**config.mk**
```make
export PLATFORM = ihp-sg13g2
export DESIGN_NAME = pulse_scheduler
export DESIGN_NICKNAME = d
export VERILOG_FILES = /design/src/rtl/pulse_scheduler.sv
export SDC_FILE = /design/constraint.sdc
export NUM_CORES = 1
export LEC_CHECK = 0
export ABC_AREA = 0
export BUFFER_PORTS_ARGS = -buffer_cell sg13g2_buf_4
export CAP_MARGIN = 20
export CORE_UTILIZATION = 35
export DETAILED_ROUTE_END_ITERATION = 7
export HOLD_SLACK_MARGIN = 0.05
export PLACE_DENSITY = 0.51
export SYNTH_ARGS = -nofsm -noshare
export SYNTH_HDL_FRONTEND = slang
export SYNTH_SLANG_ARGS = --single-unit
export TNS_END_PERCENT = 30
```
**constraint.sdc**
```tcl
create_clock -name i_clock -period 3.7 [get_ports i_clock]
set_clock_uncertainty 0.15 [all_clocks]
set_input_delay 0.555 -clock i_clock [delete_from_list [all_inputs] [get_ports i_clock]]
set_output_delay 0.555 -clock i_clock [all_outputs]
set_load 0.01 [all_outputs]
```
**src/rtl/pulse_scheduler.sv**
```systemverilog
// rtl/pulse_scheduler.sv - round-robin shared programmable pulse-burst generator
module pulse_scheduler #(
  parameter int NREQ = 2,
  parameter int CW   = 8
) (
  input  logic              i_clock,
  input  logic              i_reset,
  input  logic [NREQ-1:0]   i_req,
  input  logic [NREQ*CW-1:0] i_high_cnt,
  input  logic [NREQ*CW-1:0] i_low_cnt,
  input  logic [NREQ*CW-1:0] i_num_pulses,
  output logic [NREQ-1:0]   o_grant,
  output logic              o_busy,
  output logic [NREQ-1:0]   o_done,
  output logic              o_signal
);

  localparam int PW = (NREQ > 1) ? $clog2(NREQ) : 1;

  typedef enum logic [1:0] {S_IDLE, S_HIGH, S_LOW, S_DONE} state_t;

  state_t          r_state;
  logic [PW-1:0]   r_ptr;
  logic [PW-1:0]   r_owner;
  logic [NREQ-1:0] r_grant;
  logic            r_busy;
  logic [NREQ-1:0] r_done;
  logic            r_signal;
  logic [CW-1:0]   r_high;
  logic [CW-1:0]   r_low;
  logic [CW-1:0]   r_num;
  logic [CW-1:0]   r_phase;
  logic [CW-1:0]   r_pulses;

  logic            w_found;
  logic [PW-1:0]   w_win;
  int              w_idx;
  int              w_sel;
  logic [NREQ-1:0] w_grant_vec;
  logic [CW-1:0]   w_high_eff;
  logic [CW-1:0]   w_low_eff;
  logic [PW-1:0]   w_ptr_next;

  // Round-robin search: first requesting index at or above the pointer, wrapping around
  always_comb begin
    w_found     = 1'b0;
    w_win       = '0;
    w_idx       = 0;
    w_sel       = 0;
    w_grant_vec = '0;
    for (int i = 0; i < NREQ; i++) begin
      w_idx = int'(r_ptr) + i;
      if (w_idx >= NREQ) w_idx = w_idx - NREQ;
      if (!w_found && i_req[w_idx]) begin
        w_found = 1'b1;
        w_sel   = w_idx;
        w_win   = PW'(w_idx);
      end
    end
    if (w_found) w_grant_vec[w_sel] = 1'b1;
  end

  // A programmed count of zero behaves as one cycle; pointer moves just past the finished owner
  always_comb begin
    w_high_eff = (r_high == '0) ? CW'(1) : r_high;
    w_low_eff  = (r_low  == '0) ? CW'(1) : r_low;
    w_ptr_next = (r_owner == PW'(NREQ - 1)) ? '0 : r_owner + PW'(1);
  end

  // Burst FSM: arbitrate in IDLE, time HIGH/LOW phases, strobe done for one cycle in DONE
  always_ff @(posedge i_clock or posedge i_reset) begin
    if (i_reset) begin
      r_state  <= S_IDLE;
      r_ptr    <= '0;
      r_owner  <= '0;
      r_grant  <= '0;
      r_busy   <= 1'b0;
      r_done   <= '0;
      r_signal <= 1'b0;
      r_high   <= '0;
      r_low    <= '0;
      r_num    <= '0;
      r_phase  <= '0;
      r_pulses <= '0;
    end else begin
      case (r_state)
        S_IDLE: begin
          if (w_found) begin
            r_owner  <= w_win;
            r_grant  <= w_grant_vec;
            r_busy   <= 1'b1;
            r_high   <= i_high_cnt[w_sel*CW +: CW];
            r_low    <= i_low_cnt[w_sel*CW +: CW];
            r_num    <= i_num_pulses[w_sel*CW +: CW];
            r_phase  <= CW'(1);
            r_pulses <= '0;
            if (i_num_pulses[w_sel*CW +: CW] == '0) begin
              r_state  <= S_DONE;
              r_done   <= w_grant_vec;
              r_signal <= 1'b0;
            end else begin
              r_state  <= S_HIGH;
              r_signal <= 1'b1;
            end
          end
        end
        S_HIGH: begin
          if (r_phase == w_high_eff) begin
            r_state  <= S_LOW;
            r_signal <= 1'b0;
            r_phase  <= CW'(1);
          end else begin
            r_phase <= r_phase + CW'(1);
          end
        end
        S_LOW: begin
          if (r_phase == w_low_eff) begin
            r_pulses <= r_pulses + CW'(1);
            r_phase  <= CW'(1);
            if ((r_pulses + CW'(1)) == r_num) begin
              r_state <= S_DONE;
              r_done  <= r_grant;
            end else begin
              r_state  <= S_HIGH;
              r_signal <= 1'b1;
            end
          end else begin
            r_phase <= r_phase + CW'(1);
          end
        end
        S_DONE: begin
          r_state <= S_IDLE;
          r_grant <= '0;
          r_busy  <= 1'b0;
          r_done  <= '0;
          r_ptr   <= w_ptr_next;
        end
        default: r_state <= S_IDLE;
      endcase
    end
  end

  assign o_grant  = r_grant;
  assign o_busy   = r_busy;
  assign o_done   = r_done;
  assign o_signal = r_signal;

endmodule

```
Word level (Yosys, flattened, before mapping)
Cells that the tools add are included.
Widths: inputs -> output; s select.
{ "op_classes": {"addsub": 6, "n_mul": 0, "div_mod_pow": 0, "n_lt_le_gt_ge": 6, "eq_ne": 12, "shift": 3, "mux": 47, "bitwise_logic": 0, "n_reduce_logical": 18} }
{ "ops": {"columns": ["cell", "n"], "rows": [
  ["$mux 32", 4],
  ["$lt 32x3->1 const B", 3],
  ["$shiftx 16x32->8", 3],
  ["$mux 8", 7],
  ["$ge 32x1->1 const B", 1],
  ["$eq 8x8->1", 3],
  ["$logic_not 8->1", 3],
  ["$pmux 8 s3", 1],
  ["$mux 2", 10],
  ["$mux 1", 18],
  ["$add 8x1->8 const B", 2],
  ["$pmux 8 s2", 1],
  ["$ne 2x2->1 const B", 6],
  ["$reduce_and 5->1", 2],
  ["$pmux 2 s4", 1],
  ["$pmux 2 s3", 1],
  ["$reduce_and 2->1", 3],
  ["$reduce_and 3->1", 2],
  ["$reduce_bool 3->1", 2],
  ["$eq 2x2->1 const B", 2],
  ["$pmux 2 s2", 1],
  ["$reduce_bool 2->1", 2],
  ["$pmux 1 s3", 1],
  ["$sub 1x2->3 const B", 1],
  ["11 further kinds", 12]
]} }
{ "totals": {"regBits": 50, "latchBits": 0, "ram_bits": 0, "rom_bits": 0, "input_bits": 52, "output_inout_bits": 6, "word_cells": 104, "mem_count": 0} }

Depth between registers and ports, before layout
Gate-level depths: netlist of run 1.
{ "depth": {"word_depth": 16, "ltp_mapped": 8, "depth_no_buf": 6} }

Worst setup path after synthesis of run 1
No wires, ideal clock.
{ "synth_timing": {"path_type": "input to register", "start": "in i_req[0]", "end": "reg r_done[0], in the netlist o_done[0]", "setup_ps": 118, "arrival_time_ps": 1348, "t_required_ps": 3432, "setup_slack_ps": 2084, "path_stages": 6, "path_buffers": 1, "path_cell_list": "nor2_1 -> nor2b_1 -> buf_2 -> a221oi_1 -> or3_2 -> and3_1"} }
{ "synth_between": {"elab_chain_cells": 14, "word_cells_on_any_way": 25, "cone_classes": "order compare (2); eq/ne (2); shift (1); mux (15); reduce/logical (5)"} }
{ "synth_lines": {"columns": ["item", "line", "source"], "rows": [
  ["from (decl)", "8", "input logic [NREQ-1:0] i_req,"],
  ["$mux 1 (not written as such) (3 in series)", "54", "if (!w_found && i_req[w_idx]) begin"],
  ["$mux 1", "54", null],
  ["$logic_not 1->1", "54", null],
  ["$logic_and 1x1->1", "54", null],
  ["$mux 32", "54", null],
  ["$ge 32x1->1 (not written as such) / $lt 32x3->1 (equally long branches)", "60", "if (w_found) w_grant_vec[w_sel] = 1'b1;"],
  ["$logic_and 1x1->1 (not written as such)", "60", null],
  ["$mux 1 (not written as such)", "60", null],
  ["$demux 1 s1", "60", null],
  ["$mux 2", "97", "if (i_num_pulses[w_sel*CW +: CW] == '0) begin"],
  ["$mux 2", "88", "if (w_found) begin"],
  ["$pmux 2 s3", "86", "case (r_state)"],
  ["to (signal assigned)", "99", "r_done <= w_grant_vec;"],
  ["to (signal assigned)", "122", "r_done <= r_grant;"],
  ["to (decl)", "27", "logic [NREQ-1:0] r_done;"]
]} }
Several ways; a longest one is shown, not always the timed one. The select of a mux whose other input is x is not followed.
A chain may end at the register's enable or synchronous reset.

Worst setup path in the final report of run 1
{ "layout_timing": {"start": "reg r_phase[5]", "end": "reg r_pulses[3]"} }
{ "layout_between": {"elab_chain_cells": 3} }
{ "layout_lines": {"columns": ["item", "line", "source"], "rows": [
  ["from (decl)", "32", "logic [CW-1:0] r_phase;"],
  ["from (signal assigned)", "113", "r_phase <= r_phase + CW'(1);"],
  ["from (signal assigned)", "128", "r_phase <= r_phase + CW'(1);"],
  ["$eq 8x8->1", "117", "if (r_phase == w_low_eff) begin"],
  ["$ne 2x2->1 (no source line)", null, null],
  ["$reduce_and 3->1 (no source line)", null, null],
  ["to (signal assigned)", "118", "r_pulses <= r_pulses + CW'(1);"],
  ["to (decl)", "33", "logic [CW-1:0] r_pulses;"]
]} }
No other way between the ends.

==> results of run 1 <==
## cell usage in the layout (no fill, tap or decap), types with 9 or more instances in the layout
cell,count
buf_4,66
inv_1,32
buf_1,23
nand2b_1,10
dfrbpq_1,50
xnor2_1,9
nor4_1,9
mux2_1,18
and2_1,13
nor2_1,14
a22oi_1,23
nand2_1,20
xor2_1,13
a21oi_1,13
o21ai_1,38
a21o_1,15
## per-stage QoR
stage               hold WS (ns)  setup slack (ns)  utilization [%]
finish                     0.160              1.93             43.2
detailed placement         0.126              1.69             42.1
global route               0.191              1.81             43.2
floorplan                  0.107              1.91                -
global placement           0.128              1.69             42.1
CTS                        0.168              1.92             43.2
## logic make-up (layout without fill, tap and decap cells)
logic type	Yosys count	count (layout)	share of synthesized area, %
AO/OA/AOI/OAI	97	97	18.5
XOR/XNOR	22	22	5.80
buffers and inverters	40	121	5.05
flip-flops	50	50	44.5
multiplexers	18	18	5.94
AND/OR/NAND/NOR	114	114	20.2
## metal layers
| metal | track usage (%) | routed length, um |
|---|---|---|
| Metal2 | 16.9 | 6550 |
| Metal3 | 9.54 | 5080 |
| Metal4 | 0 | 129 |
| Metal5 | 0 | 0 |
## power by group through the flow
stage / combinational [mW] / clock, mW / sequential [mW]
final: 0.535 / 0.221 / 1.13
after global routing: 0.604 / 0.251 / 1.15
after CTS: 0.540 / 0.230 / 1.13
after detailed placement: 0.538 / 0 / 1.14
after global placement: 0.530 / 0 / 1.14
after floorplan: 0.404 / 0 / 1.09
## sequential cells by signal, summed over array words and instances, names as in the netlist
| signal | cells |
|---|---|
| r_state | 2 |
| r_owner | 1 |
| r_low | 8 |
| o_done | 2 |
| o_busy | 1 |
| r_ptr | 1 |
| o_grant | 2 |
| r_pulses | 8 |
| r_high | 8 |
| o_signal | 1 |
| r_phase | 8 |
| r_num | 8 |
## cell type report
| cell class | instances | area [um2] | share of cell area, % |
|---|---|---|---|
| Clock inverter | 6 | 32.7 | 0.501 |
| Clock buffer | 9 | 131 | 2.00 |
| Timing Repair Buffer | 80 | 994 | 15.2 |
| Sequential cell | 50 | 2450 | 37.5 |
| Multi-Input combinational cell | 251 | 2780 | 42.5 |
| Inverter | 26 | 142 | 2.17 |
## worst max path at each step
stage	cells past startpoint	end
floorplan	1	o_busy$_DFFE_PP0P_
global placement	6	r_num[2]$_DFFE_PP0P_
detailed placement	6	r_num[4]$_DFFE_PP0P_
CTS	8	r_pulses[3]$_DFFE_PP0P_
global route	8	r_pulses[3]$_DFFE_PP0P_
finish	8	r_pulses[3]$_DFFE_PP0P_
## critical path: cells and delay by family, from the launching register on
kind	cells	cell delay (ns)
compound gates	3	0.39
xor+xnor	1	0.13
buf+inv	2	0.30
flops	1	0.28
simple gates	2	0.40
==> impl_metrics.csv, run 1 <==
group,metric,value,unit
pwr,power_frac_seq,59.8,%
cells_and_area,drive_above_1_share,17.3,%
min_path,hold_path_end,"r_ptr$_DFFE_PP0P_",
drt,vias,2640,
floorplanning,io_pins,58,
pwr,pwr-share-comb,28.4,%
placement,dp_hpwl,9370,um
yosys,synthFlopType,"dfrbpq_1",
yosys,synthDistinctLibCells,33,
cts,htreeDepth,3,
cts,numCtsBuffers,9,
cts,clk_pin_slew,0.05,ns
cells_and_area,syn_to_final_growth,18.6,%
worst_setup_path,cpMaxStageDelayCell,"dfrbpq_1",
drt,drt-initial-drc-count,107,
worst_setup_path,crit_type,"flop to flop",
worst_setup_path,critPathLaunch,"r_phase[5]$_DFFE_PP0P_",
floorplanning,core,0.0151,mm2
yosys,synth.most_common_cell,"dfrbpq_1",
sta,hold_viol_final,0,
pwr,power,1.88,mW
placement,placed_cells_incl_taps,407,
global_routing,grt-ovfl-total,0,
worst_setup_path,cp.required,3.68,ns
cts,root_buffer,"buf_4",
yosys,synth.net_count,393,
placement,portBuffers,57,
floorplanning,rows,32,
global_routing,grt_max_degree,9,
global_routing,grt_usage,6.39,%
cts,cts_setup_buffers,0,
worst_setup_path,worstPathArrival,1.75,ns
floorplanning,start_util,36.5,%
flow_run,cap_violations,0,
sta,fin_crit,1.77,ns
drt,ant_nets,0,
run_status,status,"finished clean",
pwr,vdd_ir_drop_max,5.13,mV
floorplanning,n_tap_cell,0,
cts,holdBufCountCts,0,
sta,fmax,565,MHz
placement,gp_congestion,0.514,
yosys,synth.yosys.seq_area_share,44.5,%
pwr,p_int,1.38,mW
min_path,worstHoldPathCells,1,
global_routing,grt_pass1_vias,2806,
floorplanning,die_w,160,um
yosys,synthCells,341,
cells_and_area,fin_nets,470,
cells_and_area,finalInstanceArea,0.00652,mm2
pwr,power_frac_clock,11.8,%
sta,fin_setup_tns,0,ns
cts,clock_path_buffers,2,
floorplanning,dieArea,0.0257,mm2
yosys,synth_top_area_cell,"dfrbpq_1",
cells_and_area,fin_cells,422,
worst_setup_path,crit_path_cell_trace,"xnor2_1 -> nand4_1 -> nor4_2 -> a21oi_2 -> buf_1 -> buf_1 -> a21o_1 -> a21o_1",
sta,rsz0062_at_grt,"no",
cts,cts_sinks,50,
pwr,sw_frac_of_total,26.7,%
cts,cts_tree,"built",
placement,placed_cell_area,0.00636,mm2
yosys,syn_area,0.00550,mm2
sta,fin_crit_sh,47.9,%
global_routing,antenna_found_initial,0,
drt,detail_route.vias_per_cell,6.26,
pwr,p_sw,0.503,mW
sta,drv_fanout,0,
worst_setup_path,startpoint_type,"flop",
worst_setup_path,r2r-start,"r_phase[5]$_DFFE_PP0P_",
worst_setup_path,r2r_cells,8,
sta,setup_viol,0,
cells_and_area,n_fill_cell,934,
cts,ctsResizeCount,0,
worst_setup_path,slowest_delay,0.28,ns
worst_setup_path,worstSetupEndpointType,"flop",
yosys,synth_top_area_share,44.5,%
sta,slew_headroom,84.2,%
min_path,hold_path.class,"flop to flop",
pwr,leakage,569,nW
sta,drv_slew,0,
yosys,synthTopCellsByCount,"dfrbpq_1, o21ai_1, inv_1",
drt,drtPass1Iterations,4,
worst_setup_path,crit_fanout,7,
sta,tightestPinTransition,0.396,ns
yosys,synth.avg_cell_area,16.1,um2
yosys,yosys-top-cells-area,"dfrbpq_1, o21ai_1, mux2_1",
drt,wl_per_cell,27.9,um
pwr,power_density,288,mW/mm2
worst_setup_path,timing.rr.end,"r_pulses[3]$_DFFE_PP0P_",
min_path,hold_start,"r_owner$_DFFE_PP0P_",
yosys,ys_ff_latch,50,
worst_setup_path,r2r_setup_slack,1.93,ns
floorplanning,die_h,160,um
yosys,synth_warnings,1,
global_routing,grt_pass1_wl,18800,um
drt,drc,0,
drt,routed_wl,11800,um
cts,insertion_delay,0.24,ns
cells_and_area,antenna_cells,0,
(Power assumes the default switching activity.)
==> run 2: changes to the inputs <==
--- a/config.mk
+++ b/config.mk
@@ -5,13 +5,13 @@
 export SDC_FILE = /design/constraint.sdc
 export NUM_CORES = 1
 export LEC_CHECK = 0
-export ABC_AREA = 0
+export ABC_AREA = 1
 export BUFFER_PORTS_ARGS = -buffer_cell sg13g2_buf_4
 export CAP_MARGIN = 20
 export CORE_UTILIZATION = 35
 export DETAILED_ROUTE_END_ITERATION = 7
 export HOLD_SLACK_MARGIN = 0.05
-export PLACE_DENSITY = 0.51
+export PLACE_DENSITY = 0.52
 export SYNTH_ARGS = -nofsm -noshare
 export SYNTH_HDL_FRONTEND = slang
 export SYNTH_SLANG_ARGS = --single-unit
==> constraint.sdc (replaced) <==
create_clock -name i_clock -period 1.82 [get_ports i_clock]
set_clock_uncertainty 0.15 [all_clocks]
set_input_delay 0.273 -clock i_clock [delete_from_list [all_inputs] [get_ports i_clock]]
set_output_delay 0.273 -clock i_clock [all_outputs]
set_load 0.01 [all_outputs]
==> impl_metrics.csv, run 2 <==
group,metric,value,unit
yosys,synth.avg_cell_area,13.8,um2
yosys,synth_warnings,1,
cts,cts_sinks,50,
drt,drtPass1Iterations,4,
yosys,synth_top_area_cell,"dfrbpq_1",
sta,fmax,620,MHz
global_routing,grt-ovfl-total,0,
placement,post-place-ws,0.168,ns
sta,fin_crit_sh,88.6,%
cells_and_area,drive_above_1_share,16.3,%
yosys,synth.yosys.seq_area_share,47.6,%
placement,placed_cells_incl_taps,454,
yosys,syn_area,0.00515,mm2
cells_and_area,antenna_cells,0,
sta,tightestPinTransition,0.342,ns
cts,cts_setup_buffers,0,
cts,clk_pin_slew,0.05,ns
yosys,synthSimpleGateAreaFrac,31.6,%
pwr,power_density,603,mW/mm2
cts,root_buffer,"buf_4",
drt,vias,2647,
worst_setup_path,worstPathArrival,1.57,ns
sta,fin_setup_tns,0,ns
floorplanning,rows,31,
drt,detail_route.vias_per_cell,5.54,
min_path,hold_path.class,"input pin to flop",
cells_and_area,mostFrequentLayoutCells,"nand2_1, buf_4, inv_1, dfrbpq_1, nor2_1",
placement,portBuffers,57,
sta,drv_fanout,0,
yosys,synthDistinctLibCells,26,
worst_setup_path,crit_type,"flop to flop",
yosys,yosys-top-cells-area,"dfrbpq_1, nand2_1, o21ai_1",
yosys,synthTopCellsByCount,"nand2_1, dfrbpq_1, inv_1",
placement,placed_cell_area,0.00612,mm2
floorplanning,core,0.0142,mm2
global_routing,grt.busiest_layer,"Metal2",
floorplanning,start_util,36.3,%
yosys,synthFlopType,"dfrbpq_1",
sta,rsz0062_at_grt,"no",
cts,insertion_delay,0.24,ns
drt,wl_per_cell,21.6,um
yosys,synth.net_count,426,
pwr,leakage,511,nW
global_routing,metal3_usage,11.2,%
global_routing,grt_usage,6.00,%
worst_setup_path,crit_fanout,8,
sta,fin_crit,1.61,ns
placement,gp_congestion,0.508,
cells_and_area,fin_nets,526,
placement,dp_hpwl,8550,um
yosys,synth.most_common_cell,"nand2_1",
cells_and_area,n_fill_cell,894,
sta,drv_slew,0,
cells_and_area,seq_area,0.00245,mm2
worst_setup_path,worstSetupEndpointType,"flop",
sta,slew_headroom,86.3,%
global_routing,gr-usage-metal4,0,%
sta,finalWorstSetupSlack,0.207,ns
pwr,vdd_ir_drop_max,4.87,mV
floorplanning,dieArea,0.0244,mm2
worst_setup_path,cp.required,1.78,ns
yosys,ys_ff_latch,50,
yosys,synthXorXnorAreaFrac,2.26,%
cells_and_area,multi_input_area,0.00236,mm2
flow_run,cap_violations,0,
yosys,synth_top_area_share,47.6,%
global_routing,antenna_found_initial,0,
floorplanning,io_pins,58,
floorplanning,n_tap_cell,0,
cts,cts_tree,"built",
cells_and_area,syn_to_final_growth,25.0,%
floorplanning,die_w,156,um
sta,hold_viol_final,0,
drt,drt-initial-drc-count,117,
cells_and_area,fin_cells,478,
cts,numCtsBuffers,9,
yosys,synthCells,374,
global_routing,grt_max_degree,9,
sta,whs,0.0640,ns
cells_and_area,finalInstanceArea,0.00643,mm2
cts,clock_path_buffers,2,
cells_and_area,final_common_cell,"nand2_1",
drt,ant_nets,0,
global_routing,use_metal2,12.9,%
sta,setup_viol,0,
run_status,status,"finished clean",
global_routing,grt_pass1_vias,2799,
cts,htreeDepth,3,
floorplanning,die_h,156,um
worst_setup_path,startpoint_type,"flop",
drt,drc,0,
drt,routed_wl,10300,um
yosys,muxShareOfSynthArea,0.705,%
yosys,synth_comb_area_leader,"simple AND/OR/NAND/NOR gates",
yosys,synth_compound_area_share,11.3,%
global_routing,grt_pass1_wl,16700,um
[run 2: final cells by class]
cell class / instances / share of cell area, %
Clock buffer: 9 / 2.03
Clock inverter: 6 / 0.508
Inverter: 49 / 4.15
Multi-Input combinational cell: 268 / 36.7
Sequential cell: 50 / 38.1
Timing Repair Buffer: 96 / 18.6
[run 2: critical path, cell delays in order, from the launching register on]
cell and delay (ns):
dfrbpq_1 0.26, nor2_1 0.07, nor4_1 0.16, nand2_1 0.07, nor2_1 0.07, nand3_1 0.12, nand2_1 0.07, nand2b_1 0.09
inv_1 0.05, nand2_2 0.09, buf_1 0.16, o21ai_1 0.12
[run 2: kinds of logic after synthesis]
group | Yosys count
buffers and inverters | 56
muxes | 2
and+or+nand+nor | 198
AOI/OAI and AO/OA | 60
DFF | 50
xor gates and xnor gates | 8
[run 2: final timing paths]
kind / depth (start not counted) / endpoint / slack (ns) / start
worst max-delay path: 11 / r_pulses[5]$_DFFE_PP0P_ / 0.21 / r_phase[1]$_DFFE_PP0P_
worst min-delay path: 3 / r_high[7]$_DFFE_PP0P_ / 0.06 / i_high_cnt[7]
worst max register to register: 11 / r_pulses[5]$_DFFE_PP0P_ / 0.21 / r_phase[1]$_DFFE_PP0P_
worst min register to register: 2 / o_signal$_DFFE_PP0P_ / 0.15 / o_signal$_DFFE_PP0P_
max in group asynchronous: 4 / r_low[4]$_DFFE_PP0P_ / 0.88 / i_reset
min in group asynchronous: 2 / o_busy$_DFFE_PP0P_ / 0.14 / i_reset
[run 2: power by group]
group,switching (mW),internal [mW]
clock network,0.250,0.192
registers,0.216,2.03
logic,0.644,0.547
[run 2: layer usage]
metal   share of wire (%)  wire (um)  vias to the layer above
Metal1                  -          -                     1459
Metal2                 50       5150                     1169
Metal3                 49       5110                       19
Metal4               0.65         67                        0
Metal5                  0          0                        -
[run 2: through the flow]
stage	utilization (%)	power [mW]
after floorplan	-	3.02
after detailed placement	43.2	3.46
after global routing	45.4	4.16
after global placement	43.2	3.45
final	45.4	3.88
after CTS	44.8	3.90
[run 2: timing repair]
action / CTS / global route
endpoints found under the hold margin: 4 / 5
resized for setup: 0 / 0
setup endpoints to repair: 0 / 0
hold buffers: 4 / 5
==> run 3: changes to the inputs <==
--- a/config.mk
+++ b/config.mk
@@ -6,12 +6,12 @@
 export NUM_CORES = 1
 export LEC_CHECK = 0
 export ABC_AREA = 1
-export BUFFER_PORTS_ARGS = -buffer_cell sg13g2_buf_4
 export CAP_MARGIN = 20
 export CORE_UTILIZATION = 35
 export DETAILED_ROUTE_END_ITERATION = 7
+export DONT_BUFFER_PORTS = 1
 export HOLD_SLACK_MARGIN = 0.05
-export PLACE_DENSITY = 0.52
+export PLACE_DENSITY = 0.47
 export SYNTH_ARGS = -nofsm -noshare
 export SYNTH_HDL_FRONTEND = slang
 export SYNTH_SLANG_ARGS = --single-unit
==> constraint.sdc (replaced) <==
create_clock -name i_clock -period 1.65 [get_ports i_clock]
set_clock_uncertainty 0.15 [all_clocks]
set_input_delay 0.2475 -clock i_clock [delete_from_list [all_inputs] [get_ports i_clock]]
set_output_delay 0.2475 -clock i_clock [all_outputs]
set_load 0.02 [all_outputs]
==> impl_metrics.csv, run 3 (synthesis results as in run 2) <==
group,metric,value,unit
cells_and_area,n_fill_cell,885,
drt,drtPass1Iterations,4,
worst_setup_path,startpoint_type,"flop",
min_path,hold_start,"i_num_pulses[0]",
sta,fin_setup_tns,0,ns
worst_setup_path,timing.rr.end,"o_signal$_DFFE_PP0P_",
cells_and_area,fin_cells,465,
worst_setup_path,worstPathArrival,1.51,ns
placement,placed_cell_area,0.00538,mm2
sta,drv_fanout,0,
floorplanning,die_w,156,um
placement,portBuffers,0,
floorplanning,die_h,156,um
sta,rsz0062_at_grt,"yes",
cts,insertion_delay,0.24,ns
sta,fin_crit,1.54,ns
cts,clk_pin_slew,0.05,ns
pwr,leakage,523,nW
sta,setup_viol,0,
worst_setup_path,path_buf_inv,0,
min_path,hold_path.class,"input pin to flop",
min_path,worstHoldPathCells,3,
worst_setup_path,r2r_cells,11,
placement,dp_hpwl,8300,um
cells_and_area,syn_to_final_growth,22.0,%
pwr,sw_frac_of_total,29.4,%
pwr,power,4.35,mW
pwr,power_frac_clock,11.2,%
pwr,p_sw,1.28,mW
pwr,p_int,3.07,mW
floorplanning,rows,31,
sta,hold_viol_final,0,
floorplanning,dieArea,0.0244,mm2
global_routing,antenna_found_initial,0,
run_status,status,"finished clean",
worst_setup_path,cpMaxStageDelayCell,"dfrbpq_2",
cts,root_buffer,"buf_4",
placement,gp_congestion,0.532,
cells_and_area,fin_nets,513,
cells_and_area,finalInstanceArea,0.00628,mm2
sta,finalWorstSetupSlack,0.113,ns
floorplanning,io_pins,58,
sta,drv_slew,0,
drt,drc,0,
cells_and_area,final_util,44.3,%
placement,post-place-ws,-0.00483,ns
cts,numCtsBuffers,9,
floorplanning,n_tap_cell,0,
global_routing,grt_max_degree,9,
cells_and_area,final_common_cell,"nand2_1",
floorplanning,start_util,36.3,%
cts,clock_path_buffers,2,
cells_and_area,mostFrequentLayoutCells,"nand2_1, inv_1, dfrbpq_1, buf_1, dlygate4sd3_1",
worst_setup_path,slowest_delay,0.22,ns
global_routing,grt_usage,6.26,%
worst_setup_path,worstSetupEndpointType,"flop",
global_routing,grt_pass1_wl,17000,um
pwr,power_frac_seq,58.1,%
cells_and_area,antenna_cells,0,
worst_setup_path,crit_family,"simple AND/OR/NAND/NOR gates",
drt,vias,2687,
global_routing,grt_pass1_vias,2741,
pwr,vdd_ir_drop_max,6.77,mV
global_routing,grt-ovfl-total,0,
floorplanning,core,0.0142,mm2
sta,fin_crit_sh,93.2,%
drt,drt-initial-drc-count,159,
worst_setup_path,crit_type,"flop to flop",
sta,tightestPinTransition,0.372,ns
cts,cts_sinks,50,
worst_setup_path,cp.required,1.62,ns
cells_and_area,drive_above_1_share,10.8,%
pwr,power_density,693,mW/mm2
cts,htreeDepth,3,
worst_setup_path,crit_fanout,5,
min_path,hold_path_end,"r_num[0]$_DFFE_PP0P_",
drt,wl_per_cell,23.2,um
drt,routed_wl,10800,um
sta,slew_headroom,85.2,%
flow_run,cap_violations,0,
worst_setup_path,r2r-start,"r_pulses[1]$_DFFE_PP0P_",
worst_setup_path,crit_path_cell_trace,"nand3_1 -> nor2_2 -> nand3_1 -> nand2b_1 -> nand2_2 -> xnor2_1 -> nor2_2 -> nand3_1 -> nand2_1 -> nand2_1 -> nand2_1",
drt,detail_route.vias_per_cell,5.78,
pwr,pwr-share-comb,30.7,%
drt,ant_nets,0,
cts,cts_tree,"built",
placement,placed_cells_incl_taps,404,
sta,whs,0.0694,ns
sta,fmax,650,MHz
worst_setup_path,r2r_setup_slack,0.11,ns
[run 3: cell types whose count changed in the layout (fill, tap and decap cells not counted), moves of 4 or more]
| cell | before | now |
|---|---|---|
| nor2_1 | 36 | 32 |
| buf_2 | 1 | 7 |
| dfrbpq_2 | 0 | 8 |
| dfrbpq_1 | 50 | 42 |
| nand2_1 | 81 | 76 |
| buf_1 | 29 | 38 |
| nand2_2 | 6 | 11 |
| nor2_2 | 3 | 7 |
| dlygate4sd3_1 | 9 | 35 |
| buf_4 | 66 | 10 |
[run 3: repair_timing]
action	4_1_cts	5_1_grt
resized for setup	0	24
pin swaps	1	14
setup endpoints to repair	1	19
hold buffers	35	0
setup buffers	1	10
hold endpoints to repair	19	0
[run 3: worst max-delay path by stage]
stage	start	to	slack, ns	cells past startpoint
floorplan	i_reset	o_busy$_DFFE_PP0P_	0.17	1
global placement	r_pulses[0]$_DFFE_PP0P_	o_signal$_DFFE_PP0P_	0.02	11
detailed placement	r_pulses[0]$_DFFE_PP0P_	o_signal$_DFFE_PP0P_	-0.005	11
CTS	r_pulses[0]$_DFFE_PP0P_	o_signal$_DFFE_PP0P_	0.02	15
global route	r_pulses[0]$_DFFE_PP0P_	o_signal$_DFFE_PP0P_	-0.03	11
finish	r_pulses[1]$_DFFE_PP0P_	o_signal$_DFFE_PP0P_	0.11	11
[run 3: power by group through the flow]
| stage | Clock [mW] | Combinational [mW] | Sequential (mW) |
|---|---|---|---|
| floorplan | 0 | 0.904 | 2.45 |
| global placement | 0 | 1.21 | 2.56 |
| detailed placement | 0 | 1.21 | 2.55 |
| CTS | 0.508 | 1.27 | 2.53 |
| global route | 0.557 | 1.52 | 2.58 |
| finish | 0.487 | 1.34 | 2.53 |
[run 3: per-layer routing]
layer / wire length (um) / track usage, %
Metal5: 0 / 0
Metal4: 301 / 0.149
Metal3: 5250 / 10.9
Metal2: 5260 / 14.4
[run 3: layout make-up]
cell class	count	area, um2	share of cell area (%)
flip-flops and latches	50	2460	39.2
clock buffers	9	131	2.08
repair buffers	83	973	15.5
clock inverters	6	32.7	0.520
inverters	49	267	4.25
multi-input cells	268	2410	38.4
[run 3: worst min-delay path, delay by kind of cell]
| kind | cells | cell delay [ns] |
|---|---|---|
| AND/OR/NAND/NOR | 1 | 0.07 |
| AO/OA/AOI/OAI | 2 | 0.12 |
